$ cat config.mk
export PLATFORM = ihp-sg13g2
export DESIGN_NAME = seven_seg_scanner
export DESIGN_NICKNAME = d
export VERILOG_FILES = /design/src/rtl/seven_seg_scanner.sv
export SDC_FILE = /design/constraint.sdc
export NUM_CORES = 1
export LEC_CHECK = 0
export BUFFER_PORTS_ARGS = -buffer_cell sg13g2_buf_2
export CAP_MARGIN = 0
export CORE_MARGIN = 25
export CORE_UTILIZATION = 55
export DETAILED_ROUTE_END_ITERATION = 8
export PLACE_DENSITY = 0.86
export SYNTH_ARGS = -nofsm -noshare
export SYNTH_HDL_FRONTEND = slang
export SYNTH_SLANG_ARGS = --single-unit
$ cat constraint.sdc
create_clock -name clk -period 2.7 [get_ports clk]
set_input_delay 0.27 -clock clk [delete_from_list [all_inputs] [get_ports clk]]
set_output_delay 0.27 -clock clk [all_outputs]
set_load 0.02 [all_outputs]
$ cat src/rtl/seven_seg_scanner.sv
// Eight-digit common-anode seven-segment scanner fed by a packed BCD time word.
// Optional leading-zero blanking of digits 7..3 when SEVSEG_LZ_BLANK_EN is defined.
`timescale 1ns/1ps
module seven_seg_scanner #(
    parameter int CLK_DIV      = 100000,
    parameter int BLANK_CYCLES = 1
) (
    input  logic        clk,
    input  logic        reset,
    input  logic [31:0] data,
    output logic [7:0]  an,
    output logic [6:0]  seg,
    output logic        dp,
    output logic        frame_done
);

    localparam int            PW       = $clog2(CLK_DIV);
    localparam logic [PW-1:0] PCNT_MAX = PW'(CLK_DIV - 1);
    localparam logic [PW-1:0] BLANK_W  = PW'(BLANK_CYCLES);

    logic [PW-1:0] pcnt;
    logic [2:0]    idx;
    logic [31:0]   snap;
    logic          tick;
    logic [3:0]    nibble;
    logic [6:0]    seg_dec;
    logic          digit_blank;
    logic [7:0]    an_next;
    logic [6:0]    seg_next;
    logic          dp_next;

    assign tick   = (pcnt == PCNT_MAX);
    assign nibble = snap[{idx, 2'b00} +: 4];

    // The snapshot only moves at the frame boundary so a mid-frame count never tears.
    always_ff @(posedge clk or posedge reset) begin
        if (reset) begin
            pcnt <= '0;
            idx  <= 3'd0;
            snap <= 32'h0;
        end else if (tick) begin
            pcnt <= '0;
            idx  <= idx + 3'd1;
            if (idx == 3'd7) begin
                snap <= data;
            end
        end else begin
            pcnt <= pcnt + 1'b1;
        end
    end

    always_comb begin
        seg_dec = 7'h3F;
        case (nibble)
            4'h0:    seg_dec = 7'h40;
            4'h1:    seg_dec = 7'h79;
            4'h2:    seg_dec = 7'h24;
            4'h3:    seg_dec = 7'h30;
            4'h4:    seg_dec = 7'h19;
            4'h5:    seg_dec = 7'h12;
            4'h6:    seg_dec = 7'h02;
            4'h7:    seg_dec = 7'h78;
            4'h8:    seg_dec = 7'h00;
            4'h9:    seg_dec = 7'h10;
            default: seg_dec = 7'h3F;
        endcase
    end

`ifdef SEVSEG_LZ_BLANK_EN
    logic [7:0] lz_mask;
    logic       zero_run;

    // A digit is a leading zero when it and every more-significant digit are zero.
    always_comb begin
        lz_mask  = 8'h00;
        zero_run = 1'b1;
        for (int k = 7; k >= 3; k--) begin
            zero_run   = zero_run & (snap[4*k +: 4] == 4'h0);
            lz_mask[k] = zero_run;
        end
    end

    assign digit_blank = lz_mask[idx];
`else
    assign digit_blank = 1'b0;
`endif

    always_comb begin
        an_next  = 8'hFF;
        seg_next = 7'h7F;
        dp_next  = 1'b1;
        if (!digit_blank) begin
            if (pcnt >= BLANK_W) begin
                an_next = ~(8'h01 << idx);
            end
            seg_next = seg_dec;
            dp_next  = !((idx == 3'd2) || (idx == 3'd4) || (idx == 3'd6));
        end
    end

    // One register stage on every pin keeps the outputs glitch-free.
    always_ff @(posedge clk or posedge reset) begin
        if (reset) begin
            an         <= 8'hFF;
            seg        <= 7'h7F;
            dp         <= 1'b1;
            frame_done <= 1'b0;
        end else begin
            an         <= an_next;
            seg        <= seg_next;
            dp         <= dp_next;
            frame_done <= tick && (idx == 3'd7);
        end
    end

endmodule

# Word level (Yosys, flattened, before mapping)
# Memories as Yosys holds them, arrays and structs flattened. A register that Yosys moved wholly into a read port is not among the register bits.
# Cells that the tools add are included.
[totals]
input_bits = 34
output_inout_bits = 17
rom_bits = 112
elab_cells = 25
ff_bits = 62
memories = 1
[classes]
shift = 2
n_reduce_logical = 5
magnitude_cmp = 1
n_addsub = 2
n_eq_ne = 5
bitwise = 1
mux = 2
[mem_list]
columns = ["memory", "depth", "word_bits", "rd", "rd_ports_with_merged_regs", "write_ports", "line", "text"]
rows = [
  ["(name not given)", 16, 7, 1, 1, 0, "54", "case (nibble)"],
]
[ops]
columns = ["cell", "n"]
rows = [
  ["variable part select 32 x 6 -> 4 bit", 1],
  ["adder 17 x 1 -> 17 bit (second input constant)", 1],
  ["equality test 17 bit (second input constant)", 1],
  [">= comparator 17 x 1 -> 1 bit (second input constant)", 1],
  ["two-way mux 17 bit", 1],
  ["equality test 3 bit (second input constant)", 3],
  ["two-way mux 8 bit", 1],
  ["NOT 8 bit", 1],
  ["<< shifter 1 x 3 -> 8 bit (first input constant)", 1],
  ["adder 3 x 1 -> 3 bit (second input constant)", 1],
  ["equality test 3 x 2 -> 1 bit (second input constant)", 1],
  ["logical OR 1 bit", 2],
  ["AND reduction 2 bit", 1],
  ["logical AND 1 bit", 1],
  ["logical NOT 1 bit", 1],
]

# Logic depth before layout (Yosys ltp)
# Gate-level depths: netlist of run 1.
[logic_depth]
word_depth = 4
ltp_mapped = 8
depth_no_buf = 5

# Least setup slack after synthesis of run 1
# Ideal clock, no wire load.
[synth_timing]
path_kind = "register -> register"
from = "register pcnt[0]"
to = "register snap[12]"
path_stages_with_launch = 9
n_path_buf = 3
setup_ps = 122
setup_slack_ps = 1288
synth_period_minus_slack_ps = 1412
arrival_time_ps = 1290
cell_sequence = "dfrbpq_1 nand4_1 nor2_2 and3_1 buf_8 nor2b_2 buf_8 buf_16 mux2_1"
[synth_between]
elab_chain_cells = 2
[synth_rtl]
columns = ["item", "line", "text"]
rows = [
  ["start, declared", "21", "logic [PW-1:0] pcnt;"],
  ["start signal, assigned", "48", "pcnt <= pcnt + 1'b1;"],
  ["equality test 17 bit", "32", "assign tick = (pcnt == PCNT_MAX);"],
  ["AND reduction 2 bit (no line)", "n/a", ""],
  ["end signal, assigned", "45", "snap <= data;"],
  ["end, declared", "23", "logic [31:0] snap;"],
]
# Every way passes these cells.
# A chain may end at the register's enable or synchronous reset.

# Worst setup path after layout of run 1
[layout_timing]
from = "register pcnt[1]"
to = "register snap[7]"
# Same word-level chain as after synthesis.

==> results.sh, run 1 <==
export IMPL_first_iter_violations=121
export IMPL_place_congestion=0.4950
export IMPL_vias=1913
export IMPL_timing_fmax_mhz=495.4
export IMPL_fillers=477
export IMPL_wire_per_inst_um=25.25
export IMPL_drv_fanout=1
export IMPL_synthesis_area_um2=5757
export IMPL_fin_hold_ws_ps=125.0
export IMPL_crit_top_cell="buf_1"
export IMPL_cp_end_kind="register"
export IMPL_synth_seq_area_share_pct=58.71
export IMPL_maxCapViolations=0
export IMPL_ant_nets=0
export IMPL_critPathKind="reg -> reg"
export IMPL_hp_class="in -> reg"
export IMPL_whs_path_depth=2
export IMPL_areaGrowthSynthToFinish_pct=13.87
export IMPL_max_slew_margin_pct=84.77
export IMPL_fin_skew_ps=6.070
export IMPL_status="finished, violations left"
export IMPL_post_route_min_period_ps=2018
export IMPL_routed_via_density=5.677
export IMPL_drive_above_1_share_pct=21.36
export IMPL_fin_nets=362
export IMPL_root_buffer="buf_4"
export IMPL_slowest_delay_ps=310
export IMPL_place_area_um2=6104
export IMPL_dr_pass1_iters=4
export IMPL_worstPathMaxFanout=8
export IMPL_finalCritPeriodShare_pct=74.76
export IMPL_drcViolationCount=0
export IMPL_cts_max_path_buffers=2
export IMPL_n_antenna_cell=0
export IMPL_cp_cell_sequence="nand4_1 > nor2_2 > and3_1 > nor2b_2 > buf_1 > buf_1 > mux2_1"
export IMPL_power_total_mw=2.123
export IMPL_start_kind="register"
export IMPL_hold_viol=0
export IMPL_grt_start_max_net_pins=17
export IMPL_fp_dieW_um=152.3
export IMPL_grt_setup_unrepaired="false"
export IMPL_fp_row_count=26
export IMPL_design_area_um2=6555
export IMPL_ys_ff_latch=69
export IMPL_utilization_pct=65.55
export IMPL_pin_count=51
export IMPL_worstPathArrival_ps=2230
export IMPL_cts_sinks=69
export IMPL_grt_first_pass_wirelength_um=13560
export IMPL_htree_levels=4
export IMPL_cts_tree="done"
export IMPL_min_from="data[10]"
export IMPL_timing_rr_start="pcnt[1]"
export IMPL_cts_setup_buffers=0
export IMPL_clock_latency_ps=330
export IMPL_routed_wl_um=8509
export IMPL_r2r_cells=7
export IMPL_synth_cells=249
export IMPL_tightest_slew_ps=381.9
export IMPL_avgSynthCellArea_um2=23.12
export IMPL_cp_required_ps=2920
export IMPL_final_setup_viol_count=0
export IMPL_dieArea_um2=23200
export IMPL_core_um2=10000
export IMPL_power_per_cell_area_nw_per_um2=323.8
export IMPL_fin_setup_tns_ps=0
export IMPL_setup_worst_path_start="pcnt[1]"
export IMPL_gr_total_overflow=0
export IMPL_grt_use_total_pct=5.279
export IMPL_yosysWarnings=1
export IMPL_clk_pin_slew_ps=30
export IMPL_synth_net_count=283
export IMPL_violations="fanout limit"
export IMPL_cts_buffers=17
export IMPL_cts_resized=0
export IMPL_drv_slew=0
export IMPL_cp_slowest_cell="nand4_1"
export IMPL_netlist_cell_type_count=34
export IMPL_port_buffers=50
export IMPL_grt_antenna_before_repair=0
export IMPL_grt_pass1_vias=2090
export IMPL_tapCellCount=0
export IMPL_die_y_um=152.3
export IMPL_synth_main_ff_cell="dfrbpq_1"
export IMPL_cts_hold_fix_buffers=0
export IMPL_ir_drop_mv=3.007
export IMPL_hpwlAfterDp_um=6563
export IMPL_start_util_pct=57.57
export IMPL_p_leak_nw=254.3
layout by cell type (no fill, tap or decap), types with 3 or more instances in the layout:
cell type,Yosys,layout
buf_8,3,16
nand2_1,10,10
o21ai_1,5,5
buf_2,1,50
a21oi_1,3,3
a21o_1,3,3
xnor2_1,12,12
nor2_1,21,21
a221oi_1,3,3
buf_1,3,22
nand4_1,5,5
xor2_1,8,8
mux2_1,36,36
mux4_1,6,6
nand3_1,8,8
nor3_1,3,3
and3_1,3,3
dfrbpq_1,69,69
inv_1,22,33
nor4_1,4,4
final timing paths:
kind / slack (ps) / end
hold / removal: 120 / snap[10]
setup reg to reg: 680 / snap[7]
setup / recovery: 680 / snap[7]
max in group asynchronous: 1940 / seg[2]
hold reg to reg: 310 / pcnt[3]
min in group asynchronous: 250 / pcnt[2]
final cells by class:
| cell class | count | area (um^2) | area share, % |
|---|---|---|---|
| clock buffers | 17 | 391.9 | 5.978 |
| flip-flops and latches | 69 | 3380 | 51.56 |
| repair buffers | 72 | 613.3 | 9.355 |
| multi-input cells | 146 | 1990 | 30.36 |
| inverters | 22 | 119.8 | 1.827 |
| clock inverters | 11 | 59.88 | 0.9134 |
registers in the layout, summed over array words and instances (netlist names):
name / cells
an: 8
idx: 3
pcnt: 17
snap: 32
seg: 7
dp: 1
frame_done: 1
cell families after synthesis:
logic type | Yosys count | synth area share (%)
simple gates | 68 | 10.84
flops | 69 | 58.71
xor+xnor | 20 | 5.043
buf+inv | 34 | 6.713
mux | 44 | 16.01
compound gates | 14 | 2.679
where the power goes:
group	switching, mW	internal [mW]
combinational	0.0169	0.0141
sequential	0	1.36
clock	0.273	0.458
total	0.290	1.83
cell usage after synthesis (2+ instances only):
cell,n,share of area [%]
a21o_1,3,0.66
a21oi_1,3,0.47
a221oi_1,3,0.76
and2_1,2,0.32
and3_1,3,0.66
buf_1,3,0.38
buf_16,3,2.4
buf_4,2,0.50
buf_8,3,1.2
dfrbpq_1,69,59
inv_1,22,2.1
mux2_1,36,11
mux2_2,2,0.69
mux4_1,6,4.0
nand2_1,10,1.3
nand2b_1,2,0.32
nand3_1,8,1.3
nand4_1,5,0.95
nor2_1,21,2.6
nor3_1,3,0.47
nor4_1,4,0.76
o21ai_1,5,0.79
or2_1,2,0.32
xnor2_1,12,3.0
xor2_1,8,2.0
critical path, delay by kind of cell, from the launching register on:
family	cells	cell delay, ps
buffers and inverters	2	480
flip-flops	1	240
multiplexers	1	210
AND/OR/NAND/NOR	4	960
per-stage QoR:
stage | setup slack [ps] | instances
3_5_place_dp | 712.0 | 309
6_report | 681.6 | 337
4_1_cts | 694.6 | 337
5_1_grt | 511.7 | 337
2_1_floorplan | 1018 | 249
3_3_place_gp | 827.2 | 309
layer usage:
layer / GRT usage (%) / wire length [um] / vias up
Metal1: - / - / 1081
Metal2: 13.30 / 4596 / 816
Metal3: 8.357 / 3809 / 16
Metal4: 0 / 103 / 0
Metal5: 0 / 0 / -
No activity file was read; power rests on OpenSTA's default activity.
==> inputs of run 2 (changes only) <==
--- a/config.mk
+++ b/config.mk
@@ -8,9 +8,9 @@
 export BUFFER_PORTS_ARGS = -buffer_cell sg13g2_buf_2
 export CAP_MARGIN = 0
 export CORE_MARGIN = 25
-export CORE_UTILIZATION = 55
+export CORE_UTILIZATION = 51
 export DETAILED_ROUTE_END_ITERATION = 8
-export PLACE_DENSITY = 0.86
+export PLACE_DENSITY = 0.84
 export SYNTH_ARGS = -nofsm -noshare
 export SYNTH_HDL_FRONTEND = slang
 export SYNTH_SLANG_ARGS = --single-unit
==> constraint.sdc (replaced) <==
create_clock -name clk -period 1.8 [get_ports clk]
set_input_delay 0.18 -clock clk [delete_from_list [all_inputs] [get_ports clk]]
set_output_delay 0.18 -clock clk [all_outputs]
set_load 0.02 [all_outputs]
==> run 2 against run 1 <==
Against the previous run:
- the run still ends with fanout limit unresolved
- register-to-register slack worse by 470 ps
- worst setup slack lost 470 ps
- sequential cell count unchanged
- die area is 5.2% higher
- clock skew up 1.4 ps
- sequential power rose by 50%
- final cell count up 2.4%
- clock-buffer cell count did not move
- utilization shrank 4.1 points
- highest routed layer unchanged
==> results.sh, run 2 (synthesized netlist as in run 1, its figures left out) <==
export IMPL_status="finished, violations left"
export IMPL_violations="fanout limit"
export IMPL_dr_pass1_iters=4
export IMPL_reg_top3="snap (32), pcnt (17), an (8)"
export IMPL_final_setup_viol_count=0
export IMPL_drcViolationCount=0
export IMPL_routed_via_density=5.730
export IMPL_start_kind="register"
export IMPL_fp_dieW_um=156.2
export IMPL_root_buffer="buf_4"
export IMPL_areaGrowthSynthToFinish_pct=15.06
export IMPL_worstPathArrival_ps=1780
export IMPL_fin_skew_ps=7.464
export IMPL_cts_setup_buffers=0
export IMPL_layout_commonest_cell="dfrbpq_1"
export IMPL_core_um2=10780
export IMPL_ir_drop_mv=7.351
export IMPL_port_buffers=50
export IMPL_grt_pass1_vias=2141
export IMPL_fp_row_count=27
export IMPL_hp_class="in -> reg"
export IMPL_critPathKind="reg -> reg"
export IMPL_timing_fmax_mhz=627.6
export IMPL_drv_fanout=1
export IMPL_tightest_slew_ps=461.3
export IMPL_cts_hold_fix_buffers=0
export IMPL_metal2_usage_pct=12.91
export IMPL_hold_viol=0
export IMPL_fin_setup_tns_ps=0
export IMPL_grt_start_max_net_pins=17
export IMPL_cts_buffers=17
export IMPL_metal3_usage_pct=8.544
export IMPL_ant_nets=0
export IMPL_drive_above_1_share_pct=21.74
export IMPL_drv_slew=0
export IMPL_worstPathMaxFanout=8
export IMPL_fillers=539
export IMPL_grtUsagemetal4_pct=0.05656
export IMPL_finalCritPeriodShare_pct=88.52
export IMPL_htree_levels=4
export IMPL_die_y_um=156.2
export IMPL_clock_latency_ps=330
export IMPL_cts_resized=0
export IMPL_place_congestion=0.5171
export IMPL_utilization_pct=61.46
export IMPL_place_area_um2=6173
export IMPL_hpwlAfterDp_um=6868
export IMPL_cp_end_kind="register"
export IMPL_post_route_min_period_ps=1593
export IMPL_clk_pin_slew_ps=30
export IMPL_maxCapViolations=0
export IMPL_cts_max_path_buffers=2
export IMPL_grt_antenna_before_repair=0
export IMPL_wire_per_inst_um=25.64
export IMPL_first_iter_violations=85
export IMPL_max_slew_margin_pct=81.60
export IMPL_gr_total_overflow=0
export IMPL_routed_wl_um=8847
export IMPL_grt_use_total_pct=5.258
export IMPL_cts_tree="done"
export IMPL_cp_required_ps=1990
export IMPL_largest_reg_flops=32
export IMPL_n_antenna_cell=0
export IMPL_final_cell_mix="dfrbpq_1 (69), buf_2 (52), mux2_1 (36)"
export IMPL_cts_sinks=69
export IMPL_regMostFlops="snap"
export IMPL_grt_first_pass_wirelength_um=13840
export IMPL_design_area_um2=6624
export IMPL_grt_setup_unrepaired="false"
export IMPL_vias=1977
export IMPL_p_leak_nw=298.0
export IMPL_grt_busiest_layer="Metal2"
export IMPL_pin_count=51
export IMPL_power_per_cell_area_nw_per_um2=481.7
export IMPL_start_util_pct=53.42
export IMPL_tapCellCount=0
export IMPL_fin_nets=370
export IMPL_dieArea_um2=24410
## run 2: changes by cell type in the layout (fill, tap and decap cells not counted)
cell	before	now
buf_4	1	2
buf_2	50	52
buf_1	22	27
## run 2: final timing paths
kind | from | end | slack [ps] | cells past startpoint
max | idx[1] | seg[3] | 210 | 7
min | data[12] | snap[12] | 30 | 2
max reg2reg | idx[1] | seg[3] | 210 | 7
min reg2reg | pcnt[3] | pcnt[3] | 300 | 1
max in group asynchronous | reset | an[4] | 1110 | 4
min in group asynchronous | reset | snap[31] | 180 | 2
## run 2: final cells by class
cell class / instances / area [um^2] / area share (%)
inverters: 22 / 119.8 / 1.808
repair buffers: 80 / 682.2 / 10.30
clock buffers: 17 / 391.9 / 5.916
clock inverters: 11 / 59.88 / 0.9039
flip-flops and latches: 69 / 3380 / 51.03
multi-input cells: 146 / 1990 / 30.05
## run 2: routing by layer
layer / vias up / wire [um]
Metal2: 866 / 4749
Metal3: 13 / 4017
Metal5: - / 0
Metal4: 0 / 80
Metal1: 1098 / -
## run 2: worst max-delay path, stage by stage, from the launching register on
cell and delay (ps):
dfrbpq_1 340, buf_1 210, mux4_1 270, mux2_1 150, buf_1 150, nor2_1 140, nor2_1 70, a221oi_1 100
## run 2: per-stage QoR
step,instances,power [mW],worst slack (ps),hold WS (ps)
floorplan,249,2.079,207.8,270.6
global route,345,3.277,114.0,0.008327
global placement,317,2.109,298.7,292.9
CTS,345,3.212,225.7,13.64
detailed placement,317,2.110,244.8,291.5
finish,345,3.191,206.7,34.40
## run 2: report_power, final
part	switching [mW]	internal [mW]
sequential	0	2.04
clock	0.414	0.687
combinational	0.0260	0.0223
total	0.440	2.75
==> inputs of run 3 (changes only) <==
--- a/config.mk
+++ b/config.mk
@@ -7,10 +7,11 @@
 export LEC_CHECK = 0
 export BUFFER_PORTS_ARGS = -buffer_cell sg13g2_buf_2
 export CAP_MARGIN = 0
+export CORE_ASPECT_RATIO = 1.5
 export CORE_MARGIN = 25
-export CORE_UTILIZATION = 51
+export CORE_UTILIZATION = 55
 export DETAILED_ROUTE_END_ITERATION = 8
-export PLACE_DENSITY = 0.84
+export PLACE_DENSITY = 0.86
 export SYNTH_ARGS = -nofsm -noshare
 export SYNTH_HDL_FRONTEND = slang
 export SYNTH_SLANG_ARGS = --single-unit
==> constraint.sdc (replaced) <==
create_clock -name clk -period 1.5 [get_ports clk]
set_input_delay 0.15 -clock clk [delete_from_list [all_inputs] [get_ports clk]]
set_output_delay 0.15 -clock clk [all_outputs]
set_load 0.02 [all_outputs]
==> run 3 against run 2 <==
Against the previous run:
- the run still ends with fanout limit unresolved
- first-iteration DRC count increased by 84%
- sequential cell count did not move
- clock power grew 21%
- non-clock buffer count up 34
- worst setup slack worse by 100 ps
- critical path depth did not move
- worst hold slack got worse by 12 ps
- die area decreased by 4.1%
- clock-buffer cell count did not move
- critical path type unchanged
- largest cell class unchanged
==> results.sh, run 3 (synthesized netlist as in run 1, its figures left out) <==
export IMPL_p_leak_nw=238.7
export IMPL_ant_nets=0
export IMPL_cp_end_kind="register"
export IMPL_seqPwrFrac_pct=63.1
export IMPL_cts_max_path_buffers=2
export IMPL_worstPathArrival_ps=1610
export IMPL_post_route_min_period_ps=1397
export IMPL_port_buffers=50
export IMPL_wire_per_inst_um=26.59
export IMPL_crit_buf_inv=2
export IMPL_final_cell_mix="dfrbpq_1 (68), buf_2 (54), mux2_1 (36)"
export IMPL_fillers=406
export IMPL_hold_viol=0
export IMPL_finalCritPeriodShare_pct=93.11
export IMPL_netSwitchingPower_mw=0.5457
export IMPL_utilization_pct=71.32
export IMPL_areaGrowthSynthToFinish_pct=24.42
export IMPL_status="finished, violations left"
export IMPL_largest_reg_flops=32
export IMPL_comb_power_share_pct=2.6
export IMPL_post_place_ws_ps=27.93
export IMPL_gr_total_overflow=0
export IMPL_ir_drop_mv=16.30
export IMPL_critPathTopFamily="simple AND/OR/NAND/NOR gates"
export IMPL_fin_setup_tns_ps=0
export IMPL_fp_row_count=32
export IMPL_p_int_mw=3.337
export IMPL_wl_metal4_um=389
export IMPL_fin_hold_ws_ps=22.26
export IMPL_fin_cells=379
export IMPL_cts_buffers=17
export IMPL_reg_top3="snap (32), pcnt (17), an (8)"
export IMPL_drive_above_1_share_pct=21.64
export IMPL_core_um2=10040
export IMPL_pin_count=51
export IMPL_grt_start_max_net_pins=17
export IMPL_place_area_um2=6238
export IMPL_final_setup_viol_count=0
export IMPL_cts_tree="done"
export IMPL_routed_wl_um=10080
export IMPL_pwr_share_clk_pct=34.3
export IMPL_hpwlAfterDp_um=6865
export IMPL_violations="fanout limit"
export IMPL_grt_pass1_vias=2249
export IMPL_cts_sinks=69
export IMPL_fin_skew_ps=9.100
export IMPL_start_kind="register"
export IMPL_tightest_slew_ps=308.6
export IMPL_layout_setup_ws_ps=103.4
export IMPL_fin_nets=404
export IMPL_grt_setup_unrepaired="false"
export IMPL_clock_latency_ps=330
export IMPL_vias=2220
export IMPL_wl_metal2_um=6099
export IMPL_grt_antenna_before_repair=0
export IMPL_htree_levels=4
export IMPL_design_area_um2=7163
export IMPL_worstPathMaxFanout=7
export IMPL_cp_cell_sequence="or4_1 > nor4_2 > and3_1 > nor2b_2 > buf_8 > buf_1 > mux2_2"
export IMPL_clk_pin_slew_ps=30
export IMPL_cp_slowest_cell="or4_1"
export IMPL_routed_via_density=5.858
export IMPL_cp_required_ps=1710
export IMPL_drv_fanout=1
export IMPL_max_slew_margin_pct=87.69
export IMPL_dieArea_um2=23410
export IMPL_dr_wl_metal3_um=3589
export IMPL_root_buffer="buf_4"
export IMPL_p_sw_share_pct=14.05
export IMPL_timing_fmax_mhz=716.0
export IMPL_first_iter_violations=156
export IMPL_tapCellCount=0
export IMPL_maxCapViolations=0
export IMPL_dr_pass1_iters=4
export IMPL_grt_use_total_pct=6.044
export IMPL_critPathKind="reg -> reg"
export IMPL_die_y_um=175.3
export IMPL_power_per_cell_area_nw_per_um2=542.1
export IMPL_start_util_pct=57.32
export IMPL_place_congestion=0.5305
export IMPL_dp_cells=322
export IMPL_drv_slew=0
export IMPL_regMostFlops="snap"
export IMPL_fp_dieW_um=133.5
export IMPL_n_antenna_cell=0
export IMPL_hp_class="in -> reg"
export IMPL_slowest_delay_ps=220
export IMPL_power_total_mw=3.883
export IMPL_grt_first_pass_wirelength_um=15370
export IMPL_layout_commonest_cell="dfrbpq_1"
export IMPL_drcViolationCount=0
==> run 3: final timing paths <==
path                       startpoint        to  slack, ps  cells past startpoint
hold / removal               data[15]  snap[15]         20                      2
setup reg to reg             pcnt[14]  snap[31]        100                      7
setup / recovery             pcnt[14]  snap[31]        100                      7
hold reg to reg               pcnt[3]   pcnt[3]        310                      1
min in group asynchronous       reset  snap[15]         90                      2
max in group asynchronous       reset    seg[6]        960                      4
==> run 3: per-layer routing <==
metal / global-route usage (%) / share of wire, %
Metal5: 0 / 0
Metal4: 0.1561 / 3.9
Metal3: 8.363 / 36
Metal2: 16.59 / 61
==> run 3: what timing repair did <==
action,in CTS,in global routing
setup buffers,0,2
endpoints found under the setup margin,0,34
endpoints found under the hold margin,18,9
hold buffers,18,9
gates resized for setup,0,1
==> run 3: area by class of cell <==
type	count	area (um^2)	share of cell area (%)
sequential	69	3382	47.21
multi-input combinational	146	1990	27.79
timing repair buffer	114	1217	17.00
clock buffer	17	391.9	5.471
inverter	22	121.6	1.697
clock inverter	11	59.88	0.8359
==> run 3: power by group through the flow <==
stage / Sequential (mW) / Clock [mW] / Combinational [mW]
final: 2.45 / 1.33 / 0.103
after global routing: 2.45 / 1.44 / 0.111
after CTS: 2.45 / 1.35 / 0.0856
after detailed placement: 2.47 / 0 / 0.0572
after global placement: 2.47 / 0 / 0.0564
after floorplan: 2.47 / 0 / 0.0171
